**config.mk**
```make
export PLATFORM = ihp-sg13g2
export DESIGN_NAME = alu_arbiter
export DESIGN_NICKNAME = d
export VERILOG_FILES = /design/src/rtl/alu_arb_pkg.sv /design/src/rtl/alu.sv /design/src/rtl/rr_arbiter.sv /design/src/rtl/alu_arbiter.sv
export SDC_FILE = /design/constraint.sdc
export NUM_CORES = 1
export LEC_CHECK = 0
export BUFFER_PORTS_ARGS = -buffer_cell sg13g2_buf_4
export CAP_MARGIN = 10
export CORE_MARGIN = 22
export CORE_UTILIZATION = 55
export DETAILED_ROUTE_END_ITERATION = 8
export MAX_ROUTING_LAYER = Metal4
export PLACE_DENSITY = 0.73
export RECOVER_POWER = 50
export SLEW_MARGIN = 0
export SYNTH_ARGS = -nofsm -noshare
export SYNTH_HDL_FRONTEND = slang
export SYNTH_SLANG_ARGS = --single-unit
```
**constraint.sdc**
```tcl
create_clock -name clk -period 3 [get_ports clk]
set_input_delay 0.9 -clock clk [delete_from_list [all_inputs] [get_ports clk]]
set_output_delay 0.9 -clock clk [all_outputs]
set_load 0.01 [all_outputs]
```
**src/rtl/alu_arb_pkg.sv**
```systemverilog
// Shared types and constants for the round-robin ALU arbiter and its ALU.
// The illegal-function checker is enabled by defining ALU_ARB_ILLEGAL_F_EN.
package alu_arb_pkg;

   localparam int unsigned WIDTH     = 32;
   localparam int unsigned FW        = 4;
   localparam int unsigned NREQ_MAX  = 4;
   localparam int unsigned F_SUB_BIT = 3;

   localparam logic [2:0] F_AND = 3'b000;
   localparam logic [2:0] F_OR  = 3'b001;
   localparam logic [2:0] F_ADD = 3'b010;
   localparam logic [2:0] F_SLT = 3'b011;
   localparam logic [2:0] F_ROR = 3'b100;

   typedef enum logic [1:0] {
      IDLE = 2'd0,
      EXEC = 2'd1,
      RESP = 2'd2
   } state_e;

   typedef struct packed {
      logic [WIDTH-1:0] a;
      logic [WIDTH-1:0] b;
      logic [FW-1:0]    f;
   } alu_op_t;

   // Operation codes above ROR have no ALU meaning.
   function automatic logic f_illegal(input logic [2:0] op);
      return op > F_ROR;
   endfunction

endpackage

```
**src/rtl/alu.sv**
```systemverilog
// 32-bit single-cycle ALU: AND/OR/ADD/SLT/ROR, f[3] selects inverted b (and +1 carry-in).
module alu
   import alu_arb_pkg::*;
(
   input  logic [WIDTH-1:0] a,
   input  logic [WIDTH-1:0] b,
   input  logic [FW-1:0]    f,
   output logic [WIDTH-1:0] y,
   output logic             zero
);

   logic [WIDTH-1:0] bb;
   logic [WIDTH-1:0] sum;
   logic [4:0]       sh;
   logic [4:0]       shl;

   assign bb   = f[F_SUB_BIT] ? ~b : b;
   assign sum  = a + bb + WIDTH'(f[F_SUB_BIT]);
   assign sh   = a[4:0];
   assign shl  = 5'd0 - sh;

   always_comb begin
      y = 'x;
      unique case (f[2:0])
         F_AND:   y = a & bb;
         F_OR:    y = a | bb;
         F_ADD:   y = sum;
         F_SLT:   y = WIDTH'(sum[WIDTH-1]);
         F_ROR:   y = (bb >> sh) | (bb << shl);
         default: y = 'x;
      endcase
   end

   assign zero = (y == '0);

endmodule

```
**src/rtl/rr_arbiter.sv**
```systemverilog
// Combinational round-robin pick: first valid at or after ptr, wrapping modulo N.
module rr_arbiter #(
   parameter int unsigned N = 2
) (
   input  logic [N-1:0]                        valid,
   input  logic [((N > 1) ? $clog2(N) : 1)-1:0] ptr,
   output logic [N-1:0]                        grant_c,
   output logic [((N > 1) ? $clog2(N) : 1)-1:0] grant_idx_c
);

   localparam int unsigned PW = (N > 1) ? $clog2(N) : 1;

   logic [PW-1:0] idx;

   // Walk from farthest to nearest so the nearest valid requester wins.
   always_comb begin
      grant_c     = '0;
      grant_idx_c = '0;
      idx         = '0;
      for (int k = int'(N) - 1; k >= 0; k--) begin
         idx = PW'((int'(ptr) + k) % int'(N));
         if (valid[idx]) begin
            grant_c     = N'(1) << idx;
            grant_idx_c = idx;
         end
      end
   end

endmodule

```
**src/rtl/alu_arbiter.sv**
```systemverilog
// Round-robin sharing of one ALU between NREQ requesters, registered operands and result.
// Define ALU_ARB_ILLEGAL_F_EN to flag f[2:0] in 101..111 via resp_err with a forced zero result.
module alu_arbiter
   import alu_arb_pkg::*;
#(
   parameter int unsigned NREQ = 2
) (
   input  logic                       clk,
   input  logic                       reset_n,
   input  logic [NREQ-1:0]            req_valid,
   output logic [NREQ-1:0]            req_ready,
   input  logic [NREQ-1:0][WIDTH-1:0] req_a,
   input  logic [NREQ-1:0][WIDTH-1:0] req_b,
   input  logic [NREQ-1:0][FW-1:0]    req_f,
   output logic [NREQ-1:0]            resp_valid,
   input  logic [NREQ-1:0]            resp_ready,
   output logic [WIDTH-1:0]           resp_y,
   output logic                       resp_zero,
   output logic                       resp_err
);

   localparam int unsigned PW = $clog2(NREQ);

   if (NREQ < 2 || NREQ > NREQ_MAX) begin : g_bad_nreq
      $error("alu_arbiter: NREQ must be in 2..%0d", NREQ_MAX);
   end

   state_e        state_q, state_d;
   alu_op_t       op_q;
   logic [PW-1:0] own_q;
   logic [PW-1:0] ptr_q;
   logic [PW-1:0] ptr_next;
   logic          armed_q;
   logic [NREQ-1:0] grant_c;
   logic [PW-1:0]   grant_idx_c;
   logic          accept_c;
   logic          done_c;
   logic [WIDTH-1:0] alu_y;
   logic          alu_zero;

   rr_arbiter #(.N(NREQ)) u_rr (
      .valid       (req_valid),
      .ptr         (ptr_q),
      .grant_c     (grant_c),
      .grant_idx_c (grant_idx_c)
   );

   alu u_alu (
      .a    (op_q.a),
      .b    (op_q.b),
      .f    (op_q.f),
      .y    (alu_y),
      .zero (alu_zero)
   );

   // armed_q keeps req_ready low while reset is held and until the first clock after release.
   assign accept_c  = (state_q == IDLE) && armed_q && (|req_valid);
   assign req_ready = accept_c ? grant_c : '0;
   assign done_c    = (state_q == RESP) && resp_ready[own_q];
   assign ptr_next  = (own_q == PW'(NREQ - 1)) ? '0 : own_q + PW'(1);

   always_comb begin
      state_d = state_q;
      unique case (state_q)
         IDLE:    if (accept_c) state_d = EXEC;
         EXEC:    state_d = RESP;
         RESP:    if (done_c) state_d = IDLE;
         default: state_d = IDLE;
      endcase
   end

`ifdef ALU_ARB_ILLEGAL_F_EN
   logic illegal_q;
`endif

   always_ff @(posedge clk or negedge reset_n) begin
      if (!reset_n) begin
         state_q    <= IDLE;
         armed_q    <= 1'b0;
         op_q       <= '0;
         own_q      <= '0;
         ptr_q      <= '0;
         resp_valid <= '0;
         resp_y     <= '0;
         resp_zero  <= 1'b0;
`ifdef ALU_ARB_ILLEGAL_F_EN
         resp_err   <= 1'b0;
         illegal_q  <= 1'b0;
`endif
      end else begin
         state_q <= state_d;
         armed_q <= 1'b1;
         if (accept_c) begin
            op_q  <= '{a: req_a[grant_idx_c], b: req_b[grant_idx_c], f: req_f[grant_idx_c]};
            own_q <= grant_idx_c;
`ifdef ALU_ARB_ILLEGAL_F_EN
            illegal_q <= f_illegal(req_f[grant_idx_c][2:0]);
`endif
         end
         if (state_q == EXEC) begin
`ifdef ALU_ARB_ILLEGAL_F_EN
            resp_y    <= illegal_q ? '0 : alu_y;
            resp_zero <= illegal_q ? 1'b1 : alu_zero;
            resp_err  <= illegal_q;
`else
            resp_y    <= alu_y;
            resp_zero <= alu_zero;
`endif
            resp_valid <= NREQ'(1) << own_q;
         end
         // Pointer moves past the owner only once its result has been taken.
         if (done_c) begin
            resp_valid <= '0;
            ptr_q      <= ptr_next;
         end
      end
   end

`ifndef ALU_ARB_ILLEGAL_F_EN
   assign resp_err = 1'b0;
`endif

endmodule
```
==> results.md, run 1 <==
* CP dominant cell by count: a221oi_1
* Syn_nets at 2240
* Ys Warns at 1
* Status: complete, but fails checks
* Root Buffer: buf_8
* PortBufs at 178
* Width of the chip at 264 um
* Fill cells at 2539
* Mean area per synthesized cell at 12.7 um2
* CP bufs+invs at 1
* Top delay family on crit path: compound AO/OA/AOI/OAI gates
* Final setup fails at 0
* Via density per instance at 7.04
* Fin nets at 2579
* Crit Path Category: reg -> reg
* Placer's final routability congestion estimate at 0.766
* Die area at 69600 um2
* Max Cap Violations at 0
* Tcrit/Tclk final at 0.995
* Hold crit path type: reg -> reg
* Clock buffer depth at 2
* Hold Buf Count CTS at 0
* Cell area after synthesis at 26600 um2
* Final setup margin at 16.2 ps
* Critical path, cell by cell: buf_1 -> mux2_1 -> xnor2_1 -> nor2_1 -> a221oi_1 -> mux2_1 -> nor2_1 -> a21oi_1 -> a221oi_1 -> nand3b_1 -> a221oi_1 -> nand4_1 -> nor4_2 -> nand4_1 -> o21ai_1
* Post-DR wirelength/cell at 32.5 um
* Fmax at 335 MHz
* Pre-CTS setup slack at -69.8 ps
* Initial antenna violation count at 0
* H-tree Lvls at 4
* Vias at 17182
* GRT Overall Usage at 0.202
* Clock Latency Late Sink at 310 ps
* Post-Place Cells at 2391
* Startpoint types: register
* Final Instance Area at 30500 um2
* Synth top area cells: dfrbpq_1 20%, mux2_1 11%, o21ai_1 8.7%
* Largest net degree at the start of global routing at 17
* DP Area at 29400 um2
* Initial DRC Count at 1649
* Post-layout util at 0.646
* Post-Layout Cell Count at 2439
* Slew HR at 0.774
* Worst slew pin tran at 566 ps
* Crit-path max cell delay at 400 ps
* Synth unique cells at 41
* Crit path required time at 3180 ps
* Slew Limit Fails at 0
* Boundary Pins at 180
* Clock slew at reported path FFs at 30 ps
* Register area share after synthesis at 0.199
* Synth Flop Type: dfrbpq_1
* Vias in the first global route at 16181
* Drt total wl at 79200 um
* Rows at 57
* Cell at the slowest stage of the critical path: a221oi_1
* CP Data Arrival Time at 3160 ps
* Clk sink count at 108
* CTS Buf Count at 17
* Post-route ant nets at 0
* Hpwl dp at 66200 um
* Post-synth top area share at 0.199
* Mapped Cells at 2098
* Nature of the critical path endpoint: register
* CTS tree: done
* Remaining DRCs at 0
* Max-fanout violation count at 1
* N_diodes at 0
* Total grt overflow at 0
* Die height at 264 um
* Area Overhead vs Synth at 14.9%
* Clock Skew at 6.81 ps
* Tapcell count at 0
* Failing checks: fanout limit
* DR pass1 iterations at 7
* Initial Utilization at 0.562
* Post-synth top area cell: dfrbpq_1
* First-pass GRT wire length at 116000 um
* Worst-path fanout max at 8
* Core area at 47300 um2
* Hold Vio Cnt, Final at 0
* Fraction of layout cells with a size suffix above 1 at 0.116
* Synth Register Bits at 108
* Min Tclk post-route at 2980 ps
## area by class of cell
class / instances / area, um2 / share of cell area
clock buffer: 17 / 749 / 0.0245
clock inverter: 4 / 21.8 / 0.000713
inverter: 62 / 343 / 0.0112
multi-input combinational: 1658 / 18400 / 0.601
sequential: 108 / 5290 / 0.173
tie: 2 / 14.5 / 0.000475
timing repair buffer: 588 / 5760 / 0.189
## what timing repair did
item                       CTS  global route
setup endpoints to repair    1             3
resized for setup            1            35
cloned                       0             0
setup buffers                0            27
pin swaps                    0            27
## state kept, by name (all words and copies together), names as in the netlist
signal / flops
resp_zero: 1
resp_y: 32
own_q: 1
op_q: 68
state_q: 2
resp_valid: 2
ptr_q: 1
armed_q: 1
## stage by stage
stage	hold slack (ps)	TNS [ps]
after global routing	297	-34.4
after detailed placement	279	-69.8
after global placement	277	-33.7
final	279	0
after floorplan	270	0
after CTS	289	0
## per-layer routing
metal,share of wire,up-vias,wire [um],GRT usage
Metal5,0,-,0,-
Metal4,0.099,0,7840,0.00876
Metal3,0.49,1207,38700,0.256
Metal2,0.41,7904,32700,0.325
Metal1,-,8071,-,-
## worst reg2reg max path, delay by kind of cell, from the launching register on
family,cells,stage delay [ps]
xor gates and xnor gates,1,120
AOI/OAI and AO/OA,5,1050
and+or+nand+nor,6,830
muxes,2,420
DFF,1,240
buffers and inverters,1,210
## layout by cell type, fill, tap and decap left out, types with 4 or more instances in the layout
cell type / count
a21o_1: 48
a21oi_1: 210
a21oi_2: 6
a221oi_1: 56
a22oi_1: 52
and2_1: 63
and3_1: 9
and4_1: 6
buf_1: 350
buf_16: 16
buf_2: 52
buf_4: 174
buf_8: 6
dfrbpq_1: 106
dlygate4sd2_1: 7
inv_1: 63
mux2_1: 158
mux4_1: 24
nand2_1: 185
nand2_2: 4
nand2b_1: 50
nand3_1: 53
nand3b_1: 10
nand4_1: 13
nor2_1: 162
nor2b_1: 33
nor3_1: 34
nor4_1: 15
nor4_2: 8
o21ai_1: 254
or2_1: 26
or3_1: 14
xnor2_1: 111
xor2_1: 42
## kinds of logic after synthesis
kind of cell / count (synthesis) / share of synthesized area
multiplexers: 183 / 0.143
flip-flops: 108 / 0.199
buffers and inverters: 330 / 0.113
AO/OA/AOI/OAI: 627 / 0.236
other: 2 / 0.000546
XOR/XNOR: 153 / 0.0836
AND/OR/NAND/NOR: 695 / 0.224
## path summary, 6_finish.rpt
check | to | startpoint | cells after the start | slack (ps)
setup / recovery | resp_zero | op_q[36] | 15 | 20
hold / removal | resp_y[15] | resp_y[15] | 2 | 280
setup reg to reg | resp_zero | op_q[36] | 15 | 20
hold reg to reg | resp_y[15] | resp_y[15] | 2 | 280
min in group asynchronous | op_q[62] | reset_n | 1 | 1060
max in group asynchronous | op_q[2] | reset_n | 4 | 1230
## cell usage after synthesis, types with 4 or more instances
master,instances
nand2_1,185
inv_1,60
buf_1,158
nor2_1,163
o21ai_1,254
dfrbpq_1,108
or2_1,26
a21o_1,48
nand2b_1,50
buf_2,61
nand3_1,53
buf_4,28
mux4_1,24
nor2b_1,34
xor2_1,42
a221oi_1,56
and3_1,9
a21oi_1,213
mux2_1,159
or3_1,14
buf_8,18
xnor2_1,111
and4_1,7
nor4_1,22
nand2_2,4
nand4_1,13
and2_1,63
nand3b_1,10
a22oi_1,52
nor3_1,34
Power of run 1 is left out: the tool's default activity adds up to more than one toggle a clock period on the data nets, which glitch-free logic cannot reach.
==> inputs of run 2 (changes only) <==
Settings changed: ABC_AREA from default to 1, PLACE_DENSITY 0.73 to 0.76.
==> run 2 against run 1 <==
The flow still finishes with violations (fanout limit). Largest cell class unchanged. Cell count shrank 17%. Global-route usage decreased by 0.95 points. Die area down 25%. First-iteration DRC count is 36% lower. Clock skew grew 6.0 ps. Routed wire length shrank 29%. Non-clock buffer count fell by 128. Fmax grew 1.8%. Critical endpoint unchanged. Core utilization rose by 5.6 points.
==> results.md, run 2 <==
* Width of the chip at 229 um
* Clock Skew at 12.9 ps
* Clock buffer depth at 2
* H-tree Lvls at 4
* Simple-gate share of the synthesized area at 0.325
* Synth Flop Type: dfrbpq_1
* Mapped Cells at 1658
* CP dominant cell by count: nand2_1
* Biggest regs: op_q: 68 flops, resp_y: 32 flops
* Clock slew at reported path FFs at 30 ps
* Root Buffer: buf_8
* Fin nets at 2172
* DR pass1 iterations at 7
* GRT Overall Usage at 0.192
* Ys Warns at 1
* Crit Path Category: reg -> reg
* Critical Path Source: op_q[3]
* Multiplexer share of the synthesized area at 0.0251
* Cell at the slowest stage of the critical path: dfrbpq_2
* Post-route ant nets at 0
* Vias at 13001
* Unrepaired setup endpoints after global routing: yes
* Tcrit/Tclk final at 0.977
* Hpwl dp at 47000 um
* Main combinational cell family by area after synthesis: simple AND/OR/NAND/NOR gates
* Boundary Pins at 180
* Synth unique cells at 35
* Max-fanout violation count at 1
* CTS Buf Count at 17
* Leading cell type in the layout, fill and taps excluded: nand2_1
* Clk sink count at 108
* N_diodes at 0
* Post-DR wirelength/cell at 27.6 um
* Synth cell count leaders: 332 x nand2_1, 198 x a21oi_1, 173 x nor2_1
* Crit path required time at 3190 ps
* Reg-to-Reg Start: op_q[3]
* Post-synthesis compound-gate area fraction at 0.239
* Core area at 33500 um2
* Worst slew pin tran at 539 ps
* Status: complete, but fails checks
* PortBufs at 178
* Vias in the first global route at 12472
* Post-synth top area share at 0.281
* Remaining DRCs at 0
* Final Instance Area at 23600 um2
* Hold Buf Count CTS at 0
* First-pass GRT wire length at 82800 um
* Fill cells at 1743
* Largest net degree at the start of global routing at 17
* Most frequent cells in the layout: 313 x nand2_1, 274 x buf_1, 189 x a21oi_1
* CTS tree: done
* Mean area per synthesized cell at 11.3 um2
* Slew HR at 0.785
* Min Tclk post-route at 2930 ps
* Synth Register Bits at 108
* Tapcell count at 0
* Placer's final routability congestion estimate at 0.769
* Cell with the most instances after synthesis: nand2_1
* Syn_nets at 1800
* Initial DRC Count at 1056
* Xor/xnor share of the synthesized area at 0.0309
* Die area at 52400 um2
* Rows at 48
* Nature of the critical path endpoint: register
* Total grt overflow at 0
* Crit-path max cell delay at 220 ps
* Clock Latency Late Sink at 310 ps
* Area Overhead vs Synth at 25.2%
* Via density per instance at 6.40
* Failing checks: fanout limit
* Max Cap Violations at 0
* Startpoint types: register
* Final setup fails at 0
* Slew Limit Fails at 0
* DP Area at 22200 um2
* Worst Hold Launch: state_q[1]
* Largest Register: op_q
* Initial Utilization at 0.561
* Hold crit path type: reg -> reg
* Number of flip-flops in the largest register at 68
* Initial antenna violation count at 0
* Drt total wl at 56000 um
* Die height at 229 um
* Setup_tns at 0 ps
* Fraction of layout cells with a size suffix above 1 at 0.149
* Cell area after synthesis at 18800 um2
* Synth top area cells: dfrbpq_1 28%, nand2_1 13%, a21oi_1 9.5%
* Register area share after synthesis at 0.281
* Post-synth top area cell: dfrbpq_1
* Worst-path fanout max at 8
* CP Data Arrival Time at 3120 ps
* Hold Vio Cnt, Final at 0
* Fmax at 341 MHz
==> run 2: cell count changes in the layout (fill, tap and decap cells not counted), sizes merged, moves of 31 or more <==
cell	change
xnor2	-79
nand2	+187
a221oi	-31
o21ai	-109
inv	+96
nand3	+32
buf	-128
xor2	-34
mux2	-133
a21o	-43
==> run 2: cells by family after synthesis <==
kind of cell              after synthesis
muxes                                  26
other                                   2
DFF                                   108
buffers and inverters                 265
AOI/OAI and AO/OA                     460
xor gates and xnor gates               40
and+or+nand+nor                       757
==> run 2: layout make-up <==
cell class	count	area [um2]	share of cell area
Multi-Input combinational cell	1283	11800	0.503
Clock buffer	17	749	0.0318
Timing Repair Buffer	460	4750	0.202
Clock inverter	4	21.8	0.000924
Sequential cell	108	5290	0.225
Tie cell	2	14.5	0.000616
Inverter	158	882	0.0374
==> run 2: worst paths after layout <==
kind                       slack, ps          to  cells after the start
setup / recovery                  70   resp_zero                     28
hold / removal                   270  state_q[0]                      1
setup reg to reg                  70   resp_zero                     28
hold reg to reg                  270  state_q[0]                      1
max in group asynchronous       1300     armed_q                      4
min in group asynchronous        870     op_q[8]                      1
==> run 2: routing by layer <==
| metal | global-route usage | wire length (um) | up-vias |
|---|---|---|---|
| Metal5 | - | 0 | - |
| Metal4 | 0.00545 | 4440 | 0 |
| Metal3 | 0.248 | 27800 | 706 |
| Metal2 | 0.307 | 23800 | 5941 |
| Metal1 | - | - | 6354 |
==> run 2: what timing repair did <==
action / CTS / global route
cloned: 0 / 0
hold endpoints to repair: 0 / 0
resized for setup: 0 / 60
endpoints found under the setup margin: 1 / 4
pin swaps: 1 / 42
setup buffers: 1 / 59
==> run 2: metrics by stage <==
step	cells	util	setup WS, ps	hold WS, ps
final	2032	0.702	70.2	271
after global routing	2032	0.702	-118	282
after CTS	1973	0.685	1.74	272
after detailed placement	1951	0.662	16.1	264
after global placement	1951	0.662	97.2	256
after floorplan	1658	-	538	248
==> run 2: critical path, delay by kind of cell, from the launching register on <==
| family | cells | cell delay (ps) |
|---|---|---|
| xor gates and xnor gates | 1 | 160 |
| DFF | 1 | 220 |
| AOI/OAI and AO/OA | 5 | 640 |
| and+or+nand+nor | 18 | 1440 |
| buffers and inverters | 4 | 330 |
Power of run 2 is left out for the same reason.
